## src/rtl/spi_pkg.sv

```systemverilog
// Constants and types shared by the SPI front end and controller_fsm.
package spi_pkg;

    typedef enum logic [1:0] {
        S_IDLE = 2'd0,
        S_HOLD = 2'd1,
        S_GAP  = 2'd2
    } hs_state_t;

    localparam logic [7:0] CMD_IMG_SEND_REQUEST = 8'hFE;
    localparam logic [7:0] CMD_CLEAR            = 8'hFD;

    localparam logic [3:0] ST_IDLE      = 4'h0;
    localparam logic [3:0] ST_RECEIVING = 4'h1;
    localparam logic [3:0] ST_COMPUTING = 4'h2;
    localparam logic [3:0] ST_DONE      = 4'h8;
    localparam logic [3:0] ST_ERROR     = 4'hF;

    // Byte shifted back to the host: status in the upper nibble.
    function automatic logic [7:0] tx_byte(input logic [3:0] status, input logic [3:0] result);
        return {status, result};
    endfunction

endpackage

```

## src/rtl/spi_byte_receiver_if.sv

```systemverilog
// Byte handshake and status lines between spi_byte_receiver and controller_fsm.
interface spi_byte_receiver_if #(parameter int CNT_W = 8);
    logic [7:0]       spi_rx_data;
    logic             spi_byte_valid;
    logic             byte_taken;
    logic             rx_enable;
    logic [3:0]       status_code;
    logic [3:0]       result_out;
    logic [CNT_W-1:0] drop_count;

    modport master (
        output spi_rx_data, spi_byte_valid, drop_count,
        input  byte_taken, rx_enable, status_code, result_out
    );

    modport slave (
        input  spi_rx_data, spi_byte_valid, drop_count,
        output byte_taken, rx_enable, status_code, result_out
    );
endinterface

```

## src/rtl/bit_synchronizer.sv

```systemverilog
// Single-bit multi-flop synchroniser with asynchronous reset to a chosen idle level.
module bit_synchronizer #(
    parameter int   STAGES  = 2,
    parameter logic RST_VAL = 1'b0
) (
    input  logic clk,
    input  logic rst_n,
    input  logic d,
    output logic q
);
    logic [STAGES-1:0] ff;

    always_ff @(posedge clk or negedge rst_n) begin
        if (!rst_n) ff <= {STAGES{RST_VAL}};
        else        ff <= {ff[STAGES-2:0], d};
    end

    assign q = ff[STAGES-1];
endmodule

```

## src/rtl/spi_byte_receiver.sv

```systemverilog
// Mode-0 SPI slave: oversampled RX into a valid/taken byte handshake, status/result on MISO.
module spi_byte_receiver
    import spi_pkg::*;
#(
    parameter int SYNC_STAGES  = 2,
    parameter int TAKE_TIMEOUT = 16,
    parameter int CNT_W        = 8
) (
    input  logic                clk,
    input  logic                rst_n,
    input  logic                spi_sclk,
    input  logic                spi_cs_n,
    input  logic                spi_mosi,
    output logic                spi_miso,
    spi_byte_receiver_if.master ctl
);
    localparam int               TMR_W    = $clog2(TAKE_TIMEOUT + 1);
    localparam logic [TMR_W-1:0] TMR_LAST = TMR_W'(TAKE_TIMEOUT - 1);
    localparam logic [CNT_W-1:0] CNT_MAX  = '1;

    logic sclk_s, cs_s, mosi_s, sclk_q, cs_q;
    logic sclk_rise, sclk_fall, cs_fall;

    bit_synchronizer #(.STAGES(SYNC_STAGES), .RST_VAL(1'b0)) u_sync_sclk (.clk, .rst_n, .d(spi_sclk), .q(sclk_s));
    bit_synchronizer #(.STAGES(SYNC_STAGES), .RST_VAL(1'b1)) u_sync_cs   (.clk, .rst_n, .d(spi_cs_n), .q(cs_s));
    bit_synchronizer #(.STAGES(SYNC_STAGES), .RST_VAL(1'b0)) u_sync_mosi (.clk, .rst_n, .d(spi_mosi), .q(mosi_s));

    always_ff @(posedge clk or negedge rst_n) begin
        if (!rst_n) begin
            sclk_q <= 1'b0;
            cs_q   <= 1'b1;
        end else begin
            sclk_q <= sclk_s;
            cs_q   <= cs_s;
        end
    end

    assign sclk_rise = sclk_s & ~sclk_q;
    assign sclk_fall = ~sclk_s & sclk_q;
    assign cs_fall   = ~cs_s & cs_q;

    // Only seven bits are stored: the eighth is taken straight from mosi_s so the
    // completed byte is available in the cycle of the final rise.
    logic [6:0] rx_shift;
    logic [2:0] bit_cnt;
    logic [7:0] rx_byte;
    logic       byte_done;

    assign rx_byte   = {rx_shift, mosi_s};
    assign byte_done = sclk_rise & ~cs_s & (bit_cnt == 3'd7);

    always_ff @(posedge clk or negedge rst_n) begin
        if (!rst_n) begin
            rx_shift <= '0;
            bit_cnt  <= '0;
        end else if (cs_s) begin
            bit_cnt <= '0;
        end else if (sclk_rise) begin
            rx_shift <= rx_byte[6:0];
            bit_cnt  <= bit_cnt + 3'd1;
        end
    end

    // MISO bit 7 is driven directly; tx_shift holds the remaining bits. The fall that
    // follows a byte-completing rise is skipped so the freshly loaded MSB is held.
    logic [6:0] tx_shift;
    logic [7:0] tx_word;

    assign tx_word = tx_byte(ctl.status_code, ctl.result_out);

    always_ff @(posedge clk or negedge rst_n) begin
        if (!rst_n) begin
            tx_shift <= '0;
            spi_miso <= 1'b0;
        end else if (cs_s) begin
            spi_miso <= 1'b0;
        end else if (cs_fall || byte_done) begin
            tx_shift <= tx_word[6:0];
            spi_miso <= tx_word[7];
        end else if (sclk_fall && bit_cnt != 3'd0) begin
            tx_shift <= {tx_shift[5:0], 1'b0};
            spi_miso <= tx_shift[6];
        end
    end

    hs_state_t        state, state_n;
    logic [7:0]       rx_data_q, pend_data, load_val;
    logic             pend_q, load, set_pend, clr_pend;
    logic [1:0]       n_drop;
    logic [TMR_W-1:0] timer;
    logic [CNT_W-1:0] drop_q;

    always_comb begin
        state_n  = state;
        load     = 1'b0;
        load_val = rx_byte;
        set_pend = 1'b0;
        clr_pend = 1'b0;
        n_drop   = 2'd0;
        case (state)
            S_IDLE: begin
                if (pend_q) begin
                    state_n  = S_HOLD;
                    load     = 1'b1;
                    load_val = pend_data;
                    clr_pend = 1'b1;
                end else if (byte_done && ctl.rx_enable) begin
                    state_n = S_HOLD;
                    load    = 1'b1;
                end
            end
            S_HOLD: begin
                if (ctl.byte_taken) begin
                    state_n = S_GAP;
                end else if (timer == TMR_LAST) begin
                    state_n = S_GAP;
                    n_drop  = n_drop + 2'd1;
                end
                if (byte_done && ctl.rx_enable) n_drop = n_drop + 2'd1;
            end
            S_GAP: begin
                state_n = S_IDLE;
                if (byte_done && ctl.rx_enable) set_pend = 1'b1;
            end
            default: state_n = S_IDLE;
        endcase
    end

    always_ff @(posedge clk or negedge rst_n) begin
        if (!rst_n) begin
            state     <= S_IDLE;
            rx_data_q <= '0;
            pend_data <= '0;
            pend_q    <= 1'b0;
            timer     <= '0;
            drop_q    <= '0;
        end else begin
            state <= state_n;
            if (load) begin
                rx_data_q <= load_val;
                timer     <= '0;
            end else if (state == S_HOLD) begin
                timer <= timer + 1'b1;
            end
            if (set_pend) begin
                pend_q    <= 1'b1;
                pend_data <= rx_byte;
            end else if (clr_pend) begin
                pend_q <= 1'b0;
            end
            if (n_drop != 2'd0)
                drop_q <= (drop_q > CNT_MAX - CNT_W'(n_drop)) ? CNT_MAX : drop_q + CNT_W'(n_drop);
        end
    end

    assign ctl.spi_rx_data    = rx_data_q;
    assign ctl.spi_byte_valid = (state == S_HOLD);
    assign ctl.drop_count     = drop_q;
endmodule

```

## src/flat_wrapper.sv

```systemverilog
// flat-port wrapper written by rule: the top's interface ports become plain ports
module spi_byte_receiver_flat import spi_pkg::*;
#(
    parameter int SYNC_STAGES  = 2,
    parameter int TAKE_TIMEOUT = 16,
    parameter int CNT_W        = 8
)
  (clk, rst_n, spi_sclk, spi_cs_n, spi_mosi, spi_miso, ctl_spi_rx_data, ctl_spi_byte_valid, ctl_drop_count, ctl_byte_taken, ctl_rx_enable, ctl_status_code, ctl_result_out);
  spi_byte_receiver_if #(.CNT_W(CNT_W)) ctl_i ();
  input  logic clk;
  input  logic rst_n;
  input  logic spi_sclk;
  input  logic spi_cs_n;
  input  logic spi_mosi;
  output logic spi_miso;
  output wire logic [$bits(ctl_i.spi_rx_data)-1:0] ctl_spi_rx_data;
  output wire logic [$bits(ctl_i.spi_byte_valid)-1:0] ctl_spi_byte_valid;
  output wire logic [$bits(ctl_i.drop_count)-1:0] ctl_drop_count;
  input wire logic [$bits(ctl_i.byte_taken)-1:0] ctl_byte_taken;
  input wire logic [$bits(ctl_i.rx_enable)-1:0] ctl_rx_enable;
  input wire logic [$bits(ctl_i.status_code)-1:0] ctl_status_code;
  input wire logic [$bits(ctl_i.result_out)-1:0] ctl_result_out;
  assign ctl_spi_rx_data = ctl_i.spi_rx_data;
  assign ctl_spi_byte_valid = ctl_i.spi_byte_valid;
  assign ctl_drop_count = ctl_i.drop_count;
  assign ctl_i.byte_taken = ctl_byte_taken;
  assign ctl_i.rx_enable = ctl_rx_enable;
  assign ctl_i.status_code = ctl_status_code;
  assign ctl_i.result_out = ctl_result_out;
  spi_byte_receiver #(.SYNC_STAGES(SYNC_STAGES), .TAKE_TIMEOUT(TAKE_TIMEOUT), .CNT_W(CNT_W)) u_core (.clk(clk), .rst_n(rst_n), .spi_sclk(spi_sclk), .spi_cs_n(spi_cs_n), .spi_mosi(spi_mosi), .spi_miso(spi_miso), .ctl(ctl_i));
endmodule
```

## config.mk

```make
export PLATFORM = ihp-sg13g2
export DESIGN_NAME = spi_byte_receiver_flat
export DESIGN_NICKNAME = d
export VERILOG_FILES = /design/src/rtl/spi_pkg.sv /design/src/rtl/spi_byte_receiver_if.sv /design/src/rtl/bit_synchronizer.sv /design/src/rtl/spi_byte_receiver.sv /design/src/flat_wrapper.sv
export SDC_FILE = /design/constraint.sdc
export NUM_CORES = 1
export LEC_CHECK = 0
export ABC_AREA = 1
export BUFFER_PORTS_ARGS = -buffer_cell sg13g2_buf_2
export CORE_ASPECT_RATIO = 1.75
export CORE_MARGIN = 20
export CORE_UTILIZATION = 35
export CTS_CLUSTER_DIAMETER = 50
export CTS_CLUSTER_SIZE = 5
export DETAILED_ROUTE_END_ITERATION = 10
export GPL_TIMING_DRIVEN = 0
export PLACE_DENSITY = 0.57
export SYNTH_ARGS = -nofsm -noshare
export SYNTH_HDL_FRONTEND = slang
export SYNTH_SLANG_ARGS = --single-unit
```

## constraint.sdc

```tcl
create_clock -name clk -period 3.5 [get_ports clk]
set_input_delay 0.35 -clock clk [delete_from_list [all_inputs] [get_ports clk]]
set_output_delay 0.35 -clock clk [all_outputs]
set_load 0.01 [all_outputs]
```

==> results.sh, run 1 <==
export IMPL_yosysWarnings=1
export IMPL_place_hpwl_um=6202
export IMPL_cts_sinks=58
export IMPL_wl_per_cell_um=22.38
export IMPL_layout_cells_non_filler=359
export IMPL_post_dp_cell_area_um2=5127
export IMPL_cts_inserted_buffers=17
export IMPL_initial_core_util_pct=36.60
export IMPL_die_x_um=127.7
export IMPL_syn_avg_cell_area_um2=16.42
export IMPL_grt_usage_pct=4.937
export IMPL_synth_distinct_cells=22
export IMPL_slew_headroom_pct=89.40
export IMPL_maxCapViolations=0
export IMPL_ctsHoldBuffers=0
export IMPL_avgViaCountPerCell=5.568
export IMPL_multi_input_area_um2=1564
export IMPL_gp_congestion=0.4981
export IMPL_core_area_um2=12880
export IMPL_syn_area_um2=4714
export IMPL_timing_fmax_mhz=635.5
export IMPL_finalClockSkew_ns=0.003497
export IMPL_fillers=802
export IMPL_violations="fanout limit"
export IMPL_worst_path_max_fanout=8
export IMPL_antenna_diode_count=0
export IMPL_syn_num_nets=302
export IMPL_port_buffers=32
export IMPL_clkLatencyLatePin_ns=0.29
export IMPL_grt_max_degree=17
export IMPL_finalMaxSlewViolations=0
export IMPL_startpoint_type="register"
export IMPL_hold_path_class="in -> reg"
export IMPL_cp_data_required_time_ns=3.66
export IMPL_cts_setup_buffers=0
export IMPL_tap_cells=0
export IMPL_first_pass_iters=4
export IMPL_hold_viol=0
export IMPL_gr_total_overflow=0
export IMPL_clk_pin_slew_ns=0.03
export IMPL_ir_drop_mv=3.939
export IMPL_routed_wl_um=8035
export IMPL_die_area_um2=24720
export IMPL_worstSetupEndpointType="register"
export IMPL_drt_antenna_violating_nets=0
export IMPL_fin_setup_tns_ns=0
export IMPL_fin_crit_ns=1.573
export IMPL_crit_type="reg -> reg"
export IMPL_synth_area_top_cells="dfrbpq_1, nand2_1, o21ai_1, inv_1, nand3_1"
export IMPL_ys_ff_latch=58
export IMPL_critPathArrivalTime_ns=1.73
export IMPL_vias=1999
export IMPL_grt_pass1_vias=2047
export IMPL_dp_cells=336
export IMPL_antenna_found_initial=0
export IMPL_setup_viol=0
export IMPL_pwr_density_cell_nw_per_um2=332.7
export IMPL_layout_drive_gt1_share_pct=17.55
export IMPL_syn2layout_area_growth_pct=25.37
export IMPL_drv_fanout=1
export IMPL_cts_htree_levels=4
export IMPL_finalCritPeriodShare_pct=44.96
export IMPL_die_h_um=193.5
export IMPL_outcome="finished with violations"
export IMPL_clk_path_buf_depth=2
export IMPL_num_io_pins=33
export IMPL_cts_repair_resize_count=0
export IMPL_syn_instance_count=287
export IMPL_nets=370
export IMPL_grt_pass1_wl_um=12910
export IMPL_rsz0062_at_grt="false"
export IMPL_drc=0
export IMPL_seq_area_um2=2841
export IMPL_num_rows=39
export IMPL_seq_area_frac_synth_pct=60.28
export IMPL_yosys_area_top_type_share_pct=60.28
export IMPL_yosys_area_top_type="dfrbpq_1"
export IMPL_p_leak_uw=0.4692
export IMPL_fin_area_um2=5910
export IMPL_drtIter0Drc=51
export IMPL_cts_root_buf="buf_8"
export IMPL_tightestPinTransition_ns=0.2658
export IMPL_cts_tree="built"
final cells by class:
class / instances / share of cell area [%]
plain buffers: 10 / 1.443
flip-flops and latches: 58 / 48.08
inverters: 40 / 3.776
repair buffers: 49 / 7.000
multi-input cells: 179 / 26.47
clock inverters: 6 / 0.5527
clock buffers: 17 / 12.68
cells in the mapped netlist (all sizes together):
| cell type | number |
|---|---|
| nor2b | 2 |
| buf | 10 |
| nand2b | 7 |
| and4 | 1 |
| xor2 | 1 |
| nor2 | 12 |
| nand3b | 1 |
| nor3 | 3 |
| a21oi | 5 |
| nand2 | 75 |
| o21ai | 54 |
| nand3 | 10 |
| dfrbpq | 58 |
| nand4 | 3 |
| xnor2 | 3 |
| mux2 | 2 |
| inv | 40 |
metrics by stage:
stage / worst slack (ns) / total power, uW / utilization, % / hold WS [ns]
after floorplan: 2.241 / 1009 / - / 0.1836
after global placement: 2.043 / 1035 / 38.86 / 0.1855
after detailed placement: 1.912 / 1041 / 39.81 / 0.1859
after CTS: 1.893 / 1982 / 45.89 / 0.1343
after global routing: 1.756 / 2028 / 45.89 / 0.1319
final: 1.927 / 1966 / 45.89 / 0.1500
sequential cells by signal, indices dropped and copies added (netlist names), 2 cells and up:
| signal | flops |
|---|---|
| u_core.ctl.drop_count | 8 |
| u_core.u_sync_mosi.ff | 2 |
| u_core.state | 2 |
| u_core.bit_cnt | 3 |
| u_core.u_sync_cs.ff | 2 |
| u_core.u_sync_sclk.ff | 2 |
| u_core.rx_shift | 7 |
| u_core.ctl.spi_rx_data | 8 |
| u_core.pend_data | 8 |
| u_core.tx_shift | 7 |
| u_core.timer | 5 |
cell families (layout without fill, tap and decap cells):
kind of cell | after synthesis | after routing | synth area share [%]
xor gates and xnor gates | 4 | 4 | 1.232
DFF | 58 | 58 | 60.28
buffers and inverters | 50 | 122 | 6.543
and+or+nand+nor | 114 | 114 | 19.82
AOI/OAI and AO/OA | 59 | 59 | 11.35
muxes | 2 | 2 | 0.7698
layer usage:
layer | vias up | wire length, um | global-route usage, %
Metal4 | 0 | 75 | 0
Metal2 | 873 | 4720 | 13.51
Metal1 | 1110 | - | -
Metal5 | - | 0 | 0
Metal3 | 16 | 3240 | 7.018
path summary, 6_finish.rpt:
path / depth (start not counted) / start / endpoint / slack, ns
min reg2reg: 0 / u_core.u_sync_cs.ff[0] / u_core.u_sync_cs.ff[1] / 0.19
max in group asynchronous: 4 / rst_n / u_core.ctl.spi_rx_data[7] / 2.62
max reg2reg: 13 / u_core.u_sync_cs.ff[1] / u_core.tx_shift[6] / 1.93
min: 1 / spi_sclk / u_core.u_sync_sclk.ff[0] / 0.15
min in group asynchronous: 2 / rst_n / u_core.timer[1] / 0.40
max: 13 / u_core.u_sync_cs.ff[1] / u_core.tx_shift[6] / 1.93
where the power goes:
group / internal (uW) / switching (uW)
registers: 941 / 11.8
clock network: 687 / 245
logic: 30.4 / 49.8
total: 1660 / 307
worst max-delay path: stages, from the launching register on:
cell	delay [ns]
dfrbpq_1	0.21
nand3_1	0.10
buf_4	0.11
nor2_2	0.09
inv_1	0.05
o21ai_1	0.04
buf_2	0.12
nand2b_1	0.08
inv_1	0.04
nor2_1	0.15
buf_2	0.14
buf_1	0.17
nand2_1	0.10
o21ai_1	0.05
cells in the final DEF (no fill, tap or decap):
cell type,synthesis,layout
and4_1,1,1
nand2_1,71,71
dfrbpq_1,58,58
o21ai_1,54,54
xnor2_1,3,3
mux2_1,2,2
buf_16,0,16
buf_2,3,35
buf_1,6,23
xor2_1,1,1
buf_4,1,1
buf_8,0,1
nand2_2,4,4
nand4_1,3,3
nand3b_1,1,1
a21oi_1,5,5
nand3_1,10,10
inv_4,1,1
nor2_2,2,2
nand2b_1,7,7
inv_1,39,45
nor2_1,10,10
nor2b_1,2,2
nor3_2,3,3
No activity file was read; power rests on OpenSTA's default activity.
==> inputs of run 2 (changes only) <==
--- a/config.mk
+++ b/config.mk
@@ -5,7 +5,7 @@
 export SDC_FILE = /design/constraint.sdc
 export NUM_CORES = 1
 export LEC_CHECK = 0
-export ABC_AREA = 1
+export ABC_AREA = 0
 export BUFFER_PORTS_ARGS = -buffer_cell sg13g2_buf_2
 export CORE_ASPECT_RATIO = 1.75
 export CORE_MARGIN = 20
@@ -14,7 +14,7 @@
 export CTS_CLUSTER_SIZE = 5
 export DETAILED_ROUTE_END_ITERATION = 10
 export GPL_TIMING_DRIVEN = 0
-export PLACE_DENSITY = 0.57
+export PLACE_DENSITY = 0.59
 export SYNTH_ARGS = -nofsm -noshare
 export SYNTH_HDL_FRONTEND = slang
 export SYNTH_SLANG_ARGS = --single-unit
==> constraint.sdc (replaced) <==
create_clock -name clk -period 1.34 [get_ports clk]
set_input_delay 0.134 -clock clk [delete_from_list [all_inputs] [get_ports clk]]
set_output_delay 0.134 -clock clk [all_outputs]
set_load 0.01 [all_outputs]
==> run 2 against run 1 <==
The run still ends with fanout limit unresolved. Final cell count down 16%. Area after synthesis up 0.12%. Maximum frequency up 22%. Synthesized cell count down 24%. Power rose to 2.7 times the previous value. Global-route usage down 0.20 points. Utilization up 1.6 points. Largest power group unchanged. Highest routed layer unchanged.
==> results.sh, run 2 <==
export IMPL_syn2layout_area_growth_pct=29.49
export IMPL_outcome="finished with violations"
export IMPL_timing_fmax_mhz=773.5
export IMPL_min_from="ctl_result_out[0]"
export IMPL_ys_ff_latch=58
export IMPL_port_buffers=32
export IMPL_syn_num_nets=232
export IMPL_yosys_area_top_type="dfrbpq_1"
export IMPL_timing_rr_start="u_core.sclk_q"
export IMPL_cts_htree_levels=4
export IMPL_critPathArrivalTime_ns=1.45
export IMPL_die_x_um=127.8
export IMPL_cts_inserted_buffers=17
export IMPL_drtIter0Drc=69
export IMPL_crit_chain="nand3b_1 -> buf_2 -> nor4_2 -> buf_2 -> or2_1 -> buf_8 -> nand3_1 -> buf_2 -> buf_1 -> o21ai_1"
export IMPL_final_core_util_pct=47.45
export IMPL_rsz0062_at_grt="true"
export IMPL_seq_area_frac_synth_pct=60.21
export IMPL_multi_input_area_um2=1789
export IMPL_grt_pass1_vias=1966
export IMPL_pwr_density_cell_nw_per_um2=878.2
export IMPL_antenna_diode_count=0
export IMPL_reg2reg_slack_ns=0.05
export IMPL_startpoint_type="register"
export IMPL_routed_wl_um=7738
export IMPL_drv_fanout=1
export IMPL_crit_slowest_cell="dfrbpq_2"
export IMPL_cts_root_buf="buf_8"
export IMPL_grt_pass1_wl_um=12620
export IMPL_finalMaxSlewViolations=0
export IMPL_yosysWarnings=1
export IMPL_yosys_area_top_type_share_pct=60.21
export IMPL_cts_tree="built"
export IMPL_grt_max_degree=17
export IMPL_first_pass_iters=4
export IMPL_slew_headroom_pct=87.14
export IMPL_die_area_um2=24740
export IMPL_drc=0
export IMPL_tap_cells=0
export IMPL_num_io_pins=33
export IMPL_syn_avg_cell_area_um2=21.75
export IMPL_initial_core_util_pct=36.64
export IMPL_die_h_um=193.6
export IMPL_violations="fanout limit"
export IMPL_syn_area_um2=4719
export IMPL_syn_instance_count=217
export IMPL_hold_path_class="in -> reg"
export IMPL_max_stage_delay_ns=0.18
export IMPL_num_rows=39
export IMPL_synth_area_top_cells="dfrbpq_1, mux2_1, o21ai_1, nand2_1, nand3_1"
export IMPL_crit_type="reg -> reg"
export IMPL_fin_crit_ns=1.293
export IMPL_drt_antenna_violating_nets=0
export IMPL_avgViaCountPerCell=5.933
export IMPL_yosysMostFrequentCell="dfrbpq_1"
export IMPL_clkLatencyLatePin_ns=0.29
export IMPL_fillers=741
export IMPL_seq_area_um2=2849
export IMPL_vias=1780
export IMPL_holdWs_ns=0.02320
export IMPL_final_cell_mix="dfrbpq_1, mux2_1, buf_2"
export IMPL_tightestPinTransition_ns=0.3224
export IMPL_clk_pin_slew_ns=0.03
export IMPL_cts_sinks=58
export IMPL_setup_viol=0
export IMPL_cp_data_required_time_ns=1.50
export IMPL_gp_congestion=0.4913
export IMPL_place_hpwl_um=5514
export IMPL_antenna_found_initial=0
export IMPL_ir_drop_mv=20.45
export IMPL_wl_per_cell_um=25.79
export IMPL_hold_viol=0
export IMPL_layout_commonest_cell="dfrbpq_1"
export IMPL_critical_path_most_common_cell="buf_2"
export IMPL_clk_path_buf_depth=2
export IMPL_gr_total_overflow=0
export IMPL_worst_path_max_fanout=6
export IMPL_crit_start="u_core.sclk_q"
export IMPL_nets=311
export IMPL_grt_usage_pct=4.733
export IMPL_ys_top_cells_by_count="dfrbpq_1, mux2_1, nand2_1"
export IMPL_maxCapViolations=0
export IMPL_p_leak_uw=0.4671
export IMPL_layout_drive_gt1_share_pct=25.33
export IMPL_synthFlopType="dfrbpq_1"
export IMPL_core_area_um2=12880
export IMPL_synth_distinct_cells=27
export IMPL_worstSetupEndpointType="register"
export IMPL_finalCritPeriodShare_pct=96.48
export IMPL_finalClockSkew_ns=0.004545
run 2: cell types whose count changed after synthesis, sizes merged, moves of 5 or more:
cell / delta
o21ai: -39
and2: +7
mux2: +44
nand2: -59
and3: +5
inv: -30
run 2: critical path, delay by kind of cell (launching register included):
| kind | cells | cell delay, ns |
|---|---|---|
| AO/OA/AOI/OAI | 1 | 0.08 |
| flip-flops | 1 | 0.18 |
| AND/OR/NAND/NOR | 4 | 0.42 |
| buffers and inverters | 5 | 0.50 |
run 2: power by group:
part           internal, uW  switching (uW)
Combinational           173            90.9
Sequential             2580            88.8
Clock                  1790             643
run 2: cells by family (layout without fill, tap and decap cells):
group / count (synthesis) / count (layout) / synth area share [%]
AOI/OAI and AO/OA: 28 / 28 / 5.803
muxes: 46 / 46 / 17.69
buffers and inverters: 16 / 99 / 2.499
DFF: 58 / 58 / 60.21
xor gates and xnor gates: 4 / 4 / 1.230
and+or+nand+nor: 65 / 65 / 12.57
run 2: final timing paths:
path / end / cells after the start
hold / removal: u_core.tx_shift[0] / 3
hold reg to reg: u_core.u_sync_mosi.ff[1] / 0
setup reg to reg: u_core.ctl.drop_count[4] / 10
setup / recovery: u_core.ctl.drop_count[4] / 10
max in group asynchronous: u_core.tx_shift[0] / 4
min in group asynchronous: u_core.ctl.drop_count[5] / 3
run 2: metal layers:
metal	wire (um)	track usage, %	vias up	share of wire, %
Metal1	-	-	973	-
Metal2	4436	12.45	786	57
Metal3	3187	7.106	21	41
Metal4	114	0	0	1.5
Metal5	0	0	-	0
run 2: layout make-up:
type                    count  share of cell area (%)
inverters                  10                  0.8907
multi-input cells         143                   29.28
flip-flops and latches     58                   46.62
repair buffers             62                   9.650
plain buffers               4                  0.7720
clock inverters             6                  0.5344
clock buffers              17                   12.26
run 2: metrics by stage:
| stage | power [uW] | setup WS, ns | instance area [um^2] | instances | setup TNS (ns) |
|---|---|---|---|---|---|
| 2_1_floorplan | 2842 | 0.04858 | 4719 | 217 | 0 |
| 3_3_place_gp | 2922 | -0.2481 | 5010 | 249 | -3.430 |
| 3_5_place_dp | 2936 | -0.3988 | 5111 | 263 | -7.042 |
| 4_1_cts | 5419 | 0.006174 | 6060 | 297 | 0 |
| 5_1_grt | 5529 | -0.04637 | 6111 | 300 | -0.2795 |
| 6_report | 5367 | 0.04720 | 6111 | 300 | 0 |
run 2: repair_timing:
item | in CTS | in global routing
setup endpoints to repair | 35 | 24
gates resized for setup | 13 | 12
pin swaps | 3 | 4
hold buffers | 3 | 0
setup buffers | 8 | 5
endpoints found under the hold margin | 3 | 0
